$ cat src/rtl/sm_cpu_param_if.sv
// Handshake and result bus of the sm_cpu_param core.
// The master drives load/start/instr; the core reports waiting, the C register, flags and illegal.
interface sm_cpu_param_if #(
    parameter int DATA_W = 16
);
    logic              load;
    logic              start;
    logic [15:0]       instr;
    logic              waiting;
    logic [DATA_W-1:0] out;
    logic              N;
    logic              V;
    logic              Z;
    logic              illegal;

    modport master (
        output load, start, instr,
        input  waiting, out, N, V, Z, illegal
    );

    modport slave (
        input  load, start, instr,
        output waiting, out, N, V, Z, illegal
    );
endinterface

$ cat src/rtl/sm_cpu_param.sv
// Multi-cycle Simple RISC Machine core: 8 x DATA_W register file, shifter, ALU, N/V/Z flags.
// Latency 1-5 edges after start; load/start are only accepted while waiting=1, otherwise ignored.
module sm_cpu_param #(
    parameter int DATA_W       = 16,
    parameter bit FLAGS_ON_ALL = 1'b0
) (
    input  logic           clk,
    input  logic           rst_n,
    sm_cpu_param_if.slave  bus
);

    localparam int MSB = DATA_W - 1;

    localparam logic [2:0] OP_MOV  = 3'b110;
    localparam logic [2:0] OP_ALU  = 3'b101;
    localparam logic [1:0] SUB_IMM = 2'b10;
    localparam logic [1:0] SUB_REG = 2'b00;
    localparam logic [1:0] SUB_ADD = 2'b00;
    localparam logic [1:0] SUB_CMP = 2'b01;
    localparam logic [1:0] SUB_AND = 2'b10;
    localparam logic [1:0] SUB_MVN = 2'b11;

    typedef enum logic [2:0] {
        S_WAIT,
        S_DECODE,
        S_WRITE_IMM,
        S_GET_A,
        S_GET_B,
        S_EXEC,
        S_WRITE_C
    } state_t;

    state_t            state_q, state_d;
    logic [15:0]       ir_q, ir_d;
    logic [DATA_W-1:0] regs_q [8];
    logic [DATA_W-1:0] regs_d [8];
    logic [DATA_W-1:0] a_q, a_d;
    logic [DATA_W-1:0] b_q, b_d;
    logic [DATA_W-1:0] c_q, c_d;
    logic              n_q, n_d;
    logic              v_q, v_d;
    logic              z_q, z_d;
    logic              illegal_q, illegal_d;

    logic [2:0]        op, rn, rd, rm;
    logic [1:0]        sub, sh;
    logic [7:0]        imm8;
    logic [DATA_W-1:0] imm_ext;

    assign op   = ir_q[15:13];
    assign sub  = ir_q[12:11];
    assign rn   = ir_q[10:8];
    assign rd   = ir_q[7:5];
    assign sh   = ir_q[4:3];
    assign rm   = ir_q[2:0];
    assign imm8 = ir_q[7:0];

    assign imm_ext = DATA_W'($signed(imm8));

    logic is_mov_imm, is_mov_reg, is_alu, is_cmp, is_mvn;

    assign is_mov_imm = (op == OP_MOV) && (sub == SUB_IMM);
    assign is_mov_reg = (op == OP_MOV) && (sub == SUB_REG);
    assign is_alu     = (op == OP_ALU);
    assign is_cmp     = is_alu && (sub == SUB_CMP);
    assign is_mvn     = is_alu && (sub == SUB_MVN);

    // Shifter sits on the B operand only; A always enters the ALU unshifted.
    logic [DATA_W-1:0] b_sh, sum, diff, alu_res;
    logic              add_ovf, sub_ovf, alu_v;

    always_comb begin
        b_sh = b_q;
        case (sh)
            2'b01:   b_sh = {b_q[MSB-1:0], 1'b0};
            2'b10:   b_sh = {1'b0, b_q[MSB:1]};
            2'b11:   b_sh = {b_q[MSB], b_q[MSB:1]};
            default: b_sh = b_q;
        endcase
    end

    assign sum     = a_q + b_sh;
    assign diff    = a_q - b_sh;
    assign add_ovf = (a_q[MSB] == b_sh[MSB]) && (sum[MSB] != a_q[MSB]);
    assign sub_ovf = (a_q[MSB] != b_sh[MSB]) && (diff[MSB] != a_q[MSB]);

    always_comb begin
        alu_res = b_sh;
        alu_v   = 1'b0;
        if (is_alu) begin
            case (sub)
                SUB_ADD: begin alu_res = sum;  alu_v = add_ovf; end
                SUB_CMP: begin alu_res = diff; alu_v = sub_ovf; end
                SUB_AND: alu_res = a_q & b_sh;
                default: alu_res = ~b_sh;
            endcase
        end
    end

    always_comb begin
        state_d   = state_q;
        ir_d      = ir_q;
        regs_d    = regs_q;
        a_d       = a_q;
        b_d       = b_q;
        c_d       = c_q;
        n_d       = n_q;
        v_d       = v_q;
        z_d       = z_q;
        illegal_d = illegal_q;

        case (state_q)
            S_WAIT: begin
                if (bus.load) begin
                    ir_d = bus.instr;
                end
                if (bus.start) begin
                    state_d   = S_DECODE;
                    illegal_d = 1'b0;
                end
            end
            S_DECODE: begin
                if (is_mov_imm) begin
                    state_d = S_WRITE_IMM;
                end else if (is_mov_reg || is_mvn) begin
                    state_d = S_GET_B;
                end else if (is_alu) begin
                    state_d = S_GET_A;
                end else begin
                    state_d   = S_WAIT;
                    illegal_d = 1'b1;
                end
            end
            S_WRITE_IMM: begin
                regs_d[rn] = imm_ext;
                state_d    = S_WAIT;
            end
            S_GET_A: begin
                a_d     = regs_q[rn];
                state_d = S_GET_B;
            end
            S_GET_B: begin
                b_d     = regs_q[rm];
                state_d = S_EXEC;
            end
            S_EXEC: begin
                c_d = alu_res;
                if (is_cmp || FLAGS_ON_ALL) begin
                    z_d = (alu_res == '0);
                    n_d = alu_res[MSB];
                    v_d = alu_v;
                end
                // CMP has no destination, so it skips the write-back state.
                state_d = is_cmp ? S_WAIT : S_WRITE_C;
            end
            S_WRITE_C: begin
                regs_d[rd] = c_q;
                state_d    = S_WAIT;
            end
            default: state_d = S_WAIT;
        endcase
    end

    always_ff @(posedge clk or negedge rst_n) begin
        if (!rst_n) begin
            state_q   <= S_WAIT;
            ir_q      <= '0;
            a_q       <= '0;
            b_q       <= '0;
            c_q       <= '0;
            n_q       <= 1'b0;
            v_q       <= 1'b0;
            z_q       <= 1'b0;
            illegal_q <= 1'b0;
            for (int i = 0; i < 8; i++) begin
                regs_q[i] <= '0;
            end
        end else begin
            state_q   <= state_d;
            ir_q      <= ir_d;
            a_q       <= a_d;
            b_q       <= b_d;
            c_q       <= c_d;
            n_q       <= n_d;
            v_q       <= v_d;
            z_q       <= z_d;
            illegal_q <= illegal_d;
            for (int i = 0; i < 8; i++) begin
                regs_q[i] <= regs_d[i];
            end
        end
    end

    assign bus.waiting = (state_q == S_WAIT);
    assign bus.out     = c_q;
    assign bus.N       = n_q;
    assign bus.V       = v_q;
    assign bus.Z       = z_q;
    assign bus.illegal = illegal_q;

endmodule

$ cat src/flat_wrapper.sv
// flat-port wrapper written by rule: the top's interface ports become plain ports
module sm_cpu_param_flat 
#(
    parameter int DATA_W       = 16,
    parameter bit FLAGS_ON_ALL = 1'b0
)
  (clk, rst_n, bus_load, bus_start, bus_instr, bus_waiting, bus_out, bus_N, bus_V, bus_Z, bus_illegal);
  sm_cpu_param_if #(.DATA_W(DATA_W)) bus_i ();
  input  logic clk;
  input  logic rst_n;
  input wire logic [$bits(bus_i.load)-1:0] bus_load;
  input wire logic [$bits(bus_i.start)-1:0] bus_start;
  input wire logic [$bits(bus_i.instr)-1:0] bus_instr;
  output wire logic [$bits(bus_i.waiting)-1:0] bus_waiting;
  output wire logic [$bits(bus_i.out)-1:0] bus_out;
  output wire logic [$bits(bus_i.N)-1:0] bus_N;
  output wire logic [$bits(bus_i.V)-1:0] bus_V;
  output wire logic [$bits(bus_i.Z)-1:0] bus_Z;
  output wire logic [$bits(bus_i.illegal)-1:0] bus_illegal;
  assign bus_i.load = bus_load;
  assign bus_i.start = bus_start;
  assign bus_i.instr = bus_instr;
  assign bus_waiting = bus_i.waiting;
  assign bus_out = bus_i.out;
  assign bus_N = bus_i.N;
  assign bus_V = bus_i.V;
  assign bus_Z = bus_i.Z;
  assign bus_illegal = bus_i.illegal;
  sm_cpu_param #(.DATA_W(DATA_W), .FLAGS_ON_ALL(FLAGS_ON_ALL)) u_core (.clk(clk), .rst_n(rst_n), .bus(bus_i));
endmodule
$ cat config.mk
export PLATFORM = asap7
export DESIGN_NAME = sm_cpu_param_flat
export DESIGN_NICKNAME = d
export VERILOG_FILES = /design/src/rtl/sm_cpu_param_if.sv /design/src/rtl/sm_cpu_param.sv /design/src/flat_wrapper.sv
export SDC_FILE = /design/constraint.sdc
export NUM_CORES = 1
export LEC_CHECK = 0
export ABC_AREA = 1
export BUFFER_PORTS_ARGS = -buffer_cell BUFx2_ASAP7_75t_R
export CELL_PAD_IN_SITES_DETAIL_PLACEMENT = 0
export CELL_PAD_IN_SITES_GLOBAL_PLACEMENT = 1
export CORE_AREA = 1 1 27 16.9
export CORNER = TC
export CTS_BUF_LIST = BUFx4_ASAP7_75t_R BUFx8_ASAP7_75t_R
export DETAILED_ROUTE_END_ITERATION = 10
export DIE_AREA = 0 0 28 17.9
export PLACE_DENSITY_LB_ADDON = 0.12
export SLEW_MARGIN = 20
export SYNTH_ARGS = -nofsm -noshare
export SYNTH_HDL_FRONTEND = slang
export SYNTH_SLANG_ARGS = --single-unit
$ cat constraint.sdc
# times in ps, capacitances in fF
create_clock -name clk -period 1180 [get_ports clk]
set_input_delay 177 -clock clk [delete_from_list [all_inputs] [get_ports clk]]
set_output_delay 177 -clock clk [all_outputs]
set_load 5 [all_outputs]
==> flow_metrics.tcl, run 1 <==
set metrics [dict create \
    status "finished, final reports clean" \
    hpwl_um 4810 \
    placedCellCount 2079 \
    core_area_um2 407 \
    holdBufCountCts 0 \
    cts_num_sinks 199 \
    die_w_um 28 \
    reg2regPathDepth 10 \
    avgViaCountPerCell 8.75 \
    slew_violations 0 \
    cap_viol_max_count 0 \
    tightest_slew_ps 238 \
    syn_inst 1776 \
    drc_errors 0 \
    cts_inserted_buffers 17 \
    finalSetupTns_ps 0 \
    m3_length_um 2830 \
    hold_viol_final 0 \
    num_vias 18474 \
    place_congestion 0.633 \
    avgSynthCellArea_um2 0.124 \
    worstPathArrival_ps 668 \
    reg2reg_slack_ps 565 \
    hp-start "u_core.bus.illegal" \
    end_kind "flop" \
    yosys_warnings 1 \
    setup-violations-final 0 \
    vdd.ir_drop.worst_mv 2.28 \
    placed_area_um2 231 \
    power_density_nw_per_um2 5830 \
    post-route-period-util 0.522 \
    fin_crit_ps 615 \
    clock_latency_ps 74 \
    detail_route.iter0.violations 503 \
    ys_ff_latch 199 \
    cts.reportedPaths.clkPinSlew_ps 31 \
    crit_path_start_kind "flop" \
    fin_skew_ps 9.60 \
    drtPass1Iterations 4 \
    fin_nets 1975 \
    die-area_um2 501 \
    cp.required_ps 1232 \
    overflow 0 \
    routedWlPerCell_um 3.19 \
    diodes 0 \
    cts_resized 0 \
    drive_gt1_frac 0.121 \
    synth-async-reset-ratio 1.00 \
    grt_max_degree 115 \
    synth_cell_types 43 \
    seq_area_frac_synth 0.342 \
    post-cts-setup-buffers 0 \
    crit_path_start "u_core.state_q[1]" \
    die_height_um 17.9 \
    crit_path_max_fanout 52 \
    slew_headroom 0.257 \
    start_util 0.543 \
    synth_ff_type "DFFASRHQNx1" \
    ios 41 \
    min_to "u_core.bus.illegal" \
    track_usage 0.159 \
    reg2reg_from "u_core.state_q[1]" \
    ctsLongestPathBuffers 2 \
    routed-wl-m4_um 1370 \
    r2r_end "u_core.regs_q[45]" \
    critPathKind "flop to flop" \
    area_growth_pct 6.91 \
    final_cell_area_um2 236 \
    rsz0062_at_grt "no" \
    hold_depth 1 \
    htree_levels 4 \
    rows 58 \
    grt_pass1_wl_um 9650 \
    grt_pass1_vias 15225 \
    routed_wl_um 6750 \
    wirelength_m2_um 2460 \
    clockRootBuffer "BUFx8" \
    cts_tree "done" \
    fillerInstances 2267 \
    worstHoldPathType "flop to flop" \
    ant_nets 0 \
    synth_area_um2 221 \
    fin_cells 2112 \
    fmax_mhz 1630 \
    static-leakage-power_nw 169 \
    io_buffers 40 \
]
==> sequential cells by signal (all words and copies together), names as in the netlist <==
register / cells
u_core.bus.V: 1
u_core.regs_q: 128
u_core.ir_q: 16
u_core.bus.out: 16
u_core.state_q: 3
u_core.b_q: 16
u_core.bus.illegal: 1
u_core.bus.N: 1
u_core.bus.Z: 1
u_core.a_q: 16
==> power breakdown <==
group / internal [mW] / total [mW] / switching, mW
sequential: 0.213 / 0.280 / 0.0669
combinational: 0.320 / 0.951 / 0.630
clock: 0.0591 / 0.146 / 0.0864
total: 0.592 / 1.38 / 0.783
==> cells in the mapped netlist (2+ instances only) <==
cell type | n | area [um^2]
NOR2x1 | 242 | 21.2
AO221x1 | 11 | 1.60
OR3x1 | 5 | 0.437
OR4x1 | 9 | 0.919
OR2x2 | 3 | 0.262
AND3x1 | 78 | 6.82
DFFASRHQNx1 | 199 | 75.4
OA22x2 | 16 | 2.33
BUFx6f | 2 | 0.292
NAND2x1 | 94 | 8.22
OA211x2 | 8 | 0.933
OA221x2 | 4 | 0.933
OAI21x1 | 109 | 12.7
AO32x1 | 56 | 6.53
OA21x2 | 27 | 2.76
NAND2x2 | 19 | 2.77
BUFx2 | 96 | 7.00
AOI22x1 | 8 | 1.17
AOI21x1 | 72 | 8.40
MAJx2 | 4 | 0.525
NAND3x1 | 16 | 2.57
INVx2 | 3 | 0.175
NOR2x2 | 11 | 1.60
NOR3x1 | 4 | 0.642
AO21x1 | 395 | 34.6
XOR2x2 | 4 | 0.642
INVx1 | 186 | 8.14
OAI22x1 | 34 | 4.96
FAx1 | 2 | 0.408
AND2x2 | 40 | 3.50
AO22x1 | 2 | 0.262
OR5x1 | 6 | 0.700
==> how the worst max path moves through the flow <==
stage                              endpoint  slack [ps]
after floorplan                u_core.bus.Z         719
after global placement         u_core.bus.Z         602
final                     u_core.regs_q[45]         565
after detailed placement       u_core.bus.Z         595
after global routing           u_core.bus.Z         567
after CTS                      u_core.bus.Z         598
==> cell type report <==
class	instances	area, um^2	share of cell area
Clock buffer	18	3.08	0.0130
Clock inverter	14	1.87	0.00790
Inverter	192	8.59	0.0364
Multi-Input combinational cell	1284	129	0.547
Sequential cell	199	75.4	0.319
Tap cell	146	4.26	0.0180
Tie cell	199	8.70	0.0369
Timing Repair Buffer	60	5.06	0.0214
==> stage by stage <==
stage	total power [mW]	setup slack [ps]	util	hold slack, ps
2_1_floorplan	1.07	719	-	55.2
3_3_place_gp	1.21	602	0.568	57.8
3_5_place_dp	1.21	595	0.568	57.8
4_1_cts	1.35	598	0.580	57.4
5_1_grt	1.41	567	0.581	59.2
6_report	1.38	565	0.581	56.7
==> per-layer routing <==
metal  global-route usage  share of wire  up-vias
M7                      0              0        -
M6                      0        0.00059        0
M5                 0.0167          0.012        8
M4                 0.0894           0.20      102
M3                  0.271           0.42     1867
M2                  0.411           0.36    10201
M1                      -              -     6296
==> cell usage in the layout (no fill, tap or decap), types with 19 or more instances in the layout <==
cell type      n
NOR2x1       242
NAND2x2       19
OA21x2        27
AOI21x1       72
OAI21x1      109
NAND2x1       94
AO32x1        56
OAI22x1       34
AND2x2        40
BUFx2         39
TIEHIx1      199
DFFASRHQNx1  199
AND3x1        78
AO21x1       395
INVx1        185
==> logic make-up (layout without fill, tap and decap cells) <==
logic type      Yosys count  after routing  synth area share
flops                   199            199             0.342
simple gates            528            528             0.225
compound gates          745            745             0.351
other cells               1            199          0.000198
fa+ha+maj                 6              6           0.00422
xor+xnor                  5              5           0.00370
buf+inv                 292            284            0.0735
==> worst max-delay path, cell delays in order (launching register included) <==
cell,delay [ps]
DFFASRHQNx1,75
INVx1,50
NAND2x1,18
NOR2x1,95
BUFx3,81
NOR2x1,54
AO21x1,34
AND3x1,45
BUFx3,52
NOR2x1,22
AO21x1,20
Power figures use the tool's default switching activity.
==> run 2: changes to the inputs <==
- ABC_AREA: 1 -> 0
- CORE_AREA: 1 1 27 16.9 -> 1 1 27.7 17.3
- DIE_AREA: 0 0 28 17.9 -> 0 0 28.7 18.3
- clock period: 1180 -> 627 ps (I/O delays scaled with it)
==> run 2 against run 1 <==
Effect of this change: global-route usage shrank 1.4 points; die area grew 4.8%; critical path depth is 2 higher; hold slack worse by 20 ps; power grew 120%; wire length is 3.0% lower; non-clock buffer count increased by 23; combinational power is 110% higher; area after synthesis is 1.2% higher; critical path type unchanged; highest routed layer unchanged.
==> flow_metrics.tcl, run 2 <==
set metrics [dict create \
    cts_inserted_buffers 17 \
    comb_power_share 0.653 \
    holdBufCountCts 0 \
    tightest_slew_ps 259 \
    p_switching_mw 1.48 \
    seq_area_frac_synth 0.338 \
    setup-violations-final 0 \
    cts.reportedPaths.clkPinSlew_ps 23 \
    status "finished, final reports clean" \
    grt_pass1_wl_um 9410 \
    worstPathArrival_ps 638 \
    fmax_mhz 1700 \
    cp.required_ps 678 \
    largest_reg_flops 128 \
    critPathSlowestCell "DFFASRHQNx1" \
    final_cell_mix "199 x DFFASRHQNx1, 199 x TIEHIx1, 155 x OA211x2, 129 x AO21x1, 120 x INVx1" \
    ant_nets 0 \
    synth.top_cells.by_area "DFFASRHQNx1 34%, OA211x2 8.1%, AOI21x1 5.4%, AO21x1 5.1%, NAND2x1 4.6%" \
    worstHoldPathType "primary input to flop" \
    yosys.cell_count.top_type "DFFASRHQNx1" \
    critPathKind "flop to flop" \
    fin_crit_ps 587 \
    largest_register "u_core.regs_q" \
    end_kind "flop" \
    p_int_mw 1.57 \
    clkPwrFrac 0.089 \
    synth_commonest_cells "199 x DFFASRHQNx1, 155 x OA211x2, 139 x BUFx2, 129 x AO21x1, 120 x INVx1" \
    hp-start "bus_start" \
    routed_wl_um 6540 \
    grt_max_degree 103 \
    die_w_um 28.7 \
    slew_violations 0 \
    fin_nets 1821 \
    cts_resized 0 \
    hpwl_um 4650 \
    start_util 0.518 \
    clock_latency_ps 70 \
    placedCellCount 1931 \
    static-leakage-power_nw 168 \
    htree_levels 4 \
    core_area_um2 431 \
    synth_cell_types 49 \
    crit_path_start "u_core.ir_q[3]" \
    routed-wl-m4_um 1040 \
    ctsLongestPathBuffers 2 \
    vdd.ir_drop.worst_mv 3.70 \
    wirelength_m2_um 2500 \
    switching_share 0.484 \
    crit_path_start_kind "flop" \
    clockRootBuffer "BUFx8" \
    cp_top_family "compound AO/OA/AOI/OAI gates" \
    synth_largest_area_cell "DFFASRHQNx1" \
    place_congestion 0.618 \
    area_growth_pct 6.41 \
    rsz0062_at_grt "no" \
    drtPass1Iterations 6 \
    ys_ff_latch 199 \
    drc_errors 0 \
    finalSetupTns_ps 0 \
    fin_cells 1963 \
    slew_headroom 0.191 \
    cts_tree "done" \
    avgViaCountPerCell 9.33 \
    synth-async-reset-ratio 1.00 \
    post-cts-setup-buffers 0 \
    num_vias 18320 \
    yosys_warnings 1 \
    grt_pass1_vias 15079 \
    detail_route.iter0.violations 615 \
    hold_viol_final 0 \
    power_density_nw_per_um2 12800 \
    crit_path_max_fanout 38 \
    rows 60 \
    cap_viol_max_count 0 \
    avgSynthCellArea_um2 0.136 \
    track_usage 0.145 \
    post-route-period-util 0.936 \
    drive_gt1_frac 0.320 \
    io_buffers 40 \
    die_height_um 18.3 \
    syn_inst 1647 \
    die-area_um2 525 \
    m3_length_um 2930 \
    synth_ff_type "DFFASRHQNx1" \
    fin_skew_ps 8.07 \
    synth_top_area_frac 0.338 \
    overflow 0 \
    cts_num_sinks 199 \
    seq_power_share 0.259 \
    reg2reg_from "u_core.ir_q[3]" \
    ios 41 \
    worstPathCellList "BUFx3, AND2x4, AO211x2, AOI211x1, OA211x2, AO221x2, XNOR2x1, AOI221x1, AO221x1, AND4x1, AND5x1, AO32x2" \
    utilization 0.551 \
    diodes 0 \
    synth_area_um2 223 \
    hold-worst-slack_ps 36.3 \
    cpPeakStageDelay_ps 80 \
    worst-path-buf-inv 1 \
    routedWlPerCell_um 3.33 \
]
run 2: cell types whose count changed in the layout (fill, tap and decap cells not counted), moves of 31 or more:
cell / before / now
OR2x2: 3 / 50
AO21x1: 395 / 129
NOR2x1: 242 / 75
OAI21x1: 109 / 27
AOI21x1: 72 / 103
INVx1: 185 / 120
OA22x2: 16 / 63
OR3x1: 5 / 74
AO32x1: 56 / 24
OA211x2: 8 / 155
AND3x1: 78 / 32
run 2: cell families (layout without fill, tap and decap cells):
group	after synthesis	after routing	synth area share
flops	199	199	0.338
other cells	1	199	0.000196
compound gates	701	701	0.386
simple gates	434	434	0.173
buf+inv	270	237	0.0746
xor+xnor	21	21	0.0152
fa+ha+maj	21	21	0.0130
run 2: power by group through the flow:
stage / Sequential (mW) / Clock, mW / Combinational [mW]
2_1_floorplan: 0.705 / 0 / 1.79
3_3_place_gp: 0.792 / 0 / 1.95
3_5_place_dp: 0.794 / 0 / 1.96
4_1_cts: 0.785 / 0.270 / 1.96
5_1_grt: 0.798 / 0.282 / 2.05
6_report: 0.788 / 0.270 / 1.99
run 2: worst register-to-register path: stages, from the launching register on:
cell and delay [ps]:
DFFASRHQNx1 80, BUFx3 65, AND2x4 45, AO211x2 37
AOI211x1 47, OA211x2 64, AO221x2 46, XNOR2x1 26
AOI221x1 15, AO221x1 35, AND4x1 38, AND5x1 43
AO32x2 28
run 2: path summary, 6_finish.rpt:
check,end,slack [ps],cells after the start
worst max-delay path,u_core.bus.Z,40,12
worst min-delay path,u_core.bus.illegal,36,2
worst max register to register,u_core.bus.Z,40,12
worst min register to register,u_core.regs_q[63],59,1
max in group asynchronous,u_core.ir_q[1],409,2
min in group asynchronous,u_core.regs_q[46],43,1
run 2: through the flow:
step	setup slack [ps]	instance area, um^2	power [mW]
after global routing	27.5	238	3.13
after global placement	53.7	232	2.74
after floorplan	44.0	232	2.49
final	40.3	238	3.05
after CTS	44.1	238	3.02
after detailed placement	48.7	232	2.75
run 2: routing by layer:
| metal | share of wire | GRT usage |
|---|---|---|
| M7 | 0 | 0 |
| M6 | 0.00061 | 0 |
| M3 | 0.45 | 0.264 |
| M5 | 0.0092 | 0.0156 |
| M2 | 0.38 | 0.389 |
| M4 | 0.16 | 0.0498 |
run 2: final cells by class:
type,instances,area [um^2]
flip-flops and latches,199,75.4
tie cells,199,8.70
clock inverters,13,2.22
clock buffers,19,3.32
fillers,2326,194
well taps,151,4.40
multi-input cells,1177,131
repair buffers,83,7.01
inverters,122,5.38
==> run 3: changes to the inputs <==
- CORE_AREA: 1 1 27.7 17.3 -> 1 1 30.2 15.9
- DIE_AREA: 0 0 28.7 18.3 -> 0 0 31.2 16.9
- PLACE_DENSITY_LB_ADDON: 0.12 -> 0.1
- RECOVER_POWER: unset -> 50
==> run 3 against run 2 <==
Effect of this change: die area increased by 0.39%; clock skew decreased by 0.97 ps; flip-flop and latch count unchanged; sequential share of layout area increased by 0.17 points; critical path depth unchanged; wire length increased by 1.5%; sequential power increased by 3.3%; global-route usage increased by 0.46 points; non-clock buffer count decreased by 1; first-iteration DRC count increased by 16%; clock power about the same; power increased by 0.24%; critical path type unchanged; largest cell class unchanged; highest routed layer is now M5.
==> flow_metrics.tcl, run 3 (synthesis results as in run 2) <==
set metrics [dict create \
    num_vias 18124 \
    io_buffers 40 \
    critPathKind "flop to flop" \
    largest_register "u_core.regs_q" \
    ios 41 \
    fin_crit_ps 608 \
    power_density_nw_per_um2 12900 \
    finalSetupTns_ps 0 \
    cts_inserted_buffers 17 \
    crit_path_max_fanout 34 \
    drtPass1Iterations 6 \
    routed_wl_um 6640 \
    die_height_um 16.9 \
    slew_headroom 0.157 \
    ctsLongestPathBuffers 2 \
    hpwl_um 4820 \
    status "finished, final reports clean" \
    static-leakage-power_nw 168 \
    cts_num_sinks 199 \
    diodes 0 \
    cts.reportedPaths.clkPinSlew_ps 21 \
    clockRootBuffer "BUFx8" \
    htree_levels 4 \
    fin_total_pwr_mw 3.06 \
    cp.required_ps 678 \
    tightest_slew_ps 270 \
    comb_power_share 0.644 \
    place_congestion 0.631 \
    area_growth_pct 5.85 \
    clock_latency_ps 71 \
    largest_reg_flops 128 \
    fin_nets 1820 \
    hold_viol_final 0 \
    post-cts-setup-buffers 0 \
    final_cell_mix "199 x DFFASRHQNx1, 199 x TIEHIx1, 155 x OA211x2, 129 x AO21x1, 120 x INVx1" \
    fmax_mhz 1640 \
    ant_nets 0 \
    routedWlPerCell_um 3.41 \
    drive_gt1_frac 0.320 \
    post-route-period-util 0.970 \
    cts_tree "done" \
    grt_max_degree 102 \
    detail_route.iter0.violations 716 \
    worstPathArrival_ps 660 \
    seq_power_share 0.266 \
    die-area_um2 527 \
    fin_skew_ps 7.10 \
    rsz0062_at_grt "no" \
    track_usage 0.150 \
    holdBufCountCts 0 \
    cts_resized 0 \
    core_area_um2 425 \
    worstHoldPathType "primary input to flop" \
    cap_viol_max_count 0 \
    end_kind "flop" \
    drc_errors 0 \
    fillerInstances 2283 \
    setup-violations-final 0 \
    switching_share 0.488 \
    rows 54 \
    slew_violations 0 \
    multi_input_area_um2 131 \
    avgViaCountPerCell 9.31 \
    grt_pass1_wl_um 9560 \
    vdd.ir_drop.worst_mv 4.73 \
    p_switching_mw 1.49 \
    p_int_mw 1.56 \
    clkPwrFrac 0.089 \
    grt_pass1_vias 15219 \
    die_w_um 31.2 \
    start_util 0.526 \
    seqCellArea_um2 75.4 \
    overflow 0 \
    utilization 0.556 \
    crit_path_start_kind "flop" \
]
-- run 3: changes by cell type in the layout (fill, tap and decap cells not counted), sizes merged --
cell / before / now
BUF: 102 / 101
INV: 131 / 134
CKINVDC: 4 / 1
-- run 3: critical path, cell delays in order (launching register included) --
cell and delay [ps]:
DFFASRHQNx1 84, BUFx3 56, INVx3 47, AO211x2 52, AOI211x1 44, OA211x2 62, AO221x2 45, XNOR2x1 25
AOI221x1 16, AO221x1 38, AND4x1 33, AND5x1 41, AO32x2 28
-- run 3: power groups by stage --
stage	Sequential [mW]	Combinational (mW)	Clock, mW
after floorplan	0.705	1.79	0
after global placement	0.811	1.93	0
after detailed placement	0.814	1.94	0
after CTS	0.805	1.94	0.273
after global routing	0.822	2.03	0.285
final	0.814	1.97	0.272
-- run 3: worst paths after layout --
kind                                   startpoint                 end  slack (ps)  cells after the start
worst max register to register     u_core.ir_q[4]        u_core.bus.Z          19                     12
worst min register to register  u_core.regs_q[76]   u_core.regs_q[76]          60                      1
max in group asynchronous                   rst_n  u_core.regs_q[116]         355                      2
worst min-delay path                    bus_start  u_core.bus.illegal          35                      2
min in group asynchronous                   rst_n   u_core.regs_q[23]          58                      1
worst max-delay path               u_core.ir_q[4]        u_core.bus.Z          19                     12
-- run 3: layout make-up --
class                           count  share of cell area
Multi-Input combinational cell   1177               0.555
Clock inverter                     13             0.00672
Sequential cell                   199               0.319
Timing Repair Buffer               82              0.0289
Tap cell                          136              0.0168
Inverter                          122              0.0227
Clock buffer                       19              0.0141
Tie cell                          199              0.0368
-- run 3: routing by layer --
metal / share of wire / wire length, um / vias up / track usage
M5: 0.010 / 69 / 0 / 0.0149
M4: 0.17 / 1110 / 109 / 0.0738
M3: 0.45 / 3010 / 1653 / 0.279
M1: - / - / 6118 / -
M2: 0.37 / 2450 / 10244 / 0.369
M7: 0 / 0 / - / 0
M6: 0 / 0 / 0 / 0
-- run 3: metrics by stage --
step	setup slack (ps)	instance area, um^2	cells	hold slack [ps]
after floorplan	44.0	232	1845	56.0
after global placement	40.7	232	1914	58.5
after detailed placement	32.4	232	1914	58.9
after CTS	29.9	237	1946	31.3
after global routing	6.32	237	1947	29.7
final	18.8	237	1947	34.9
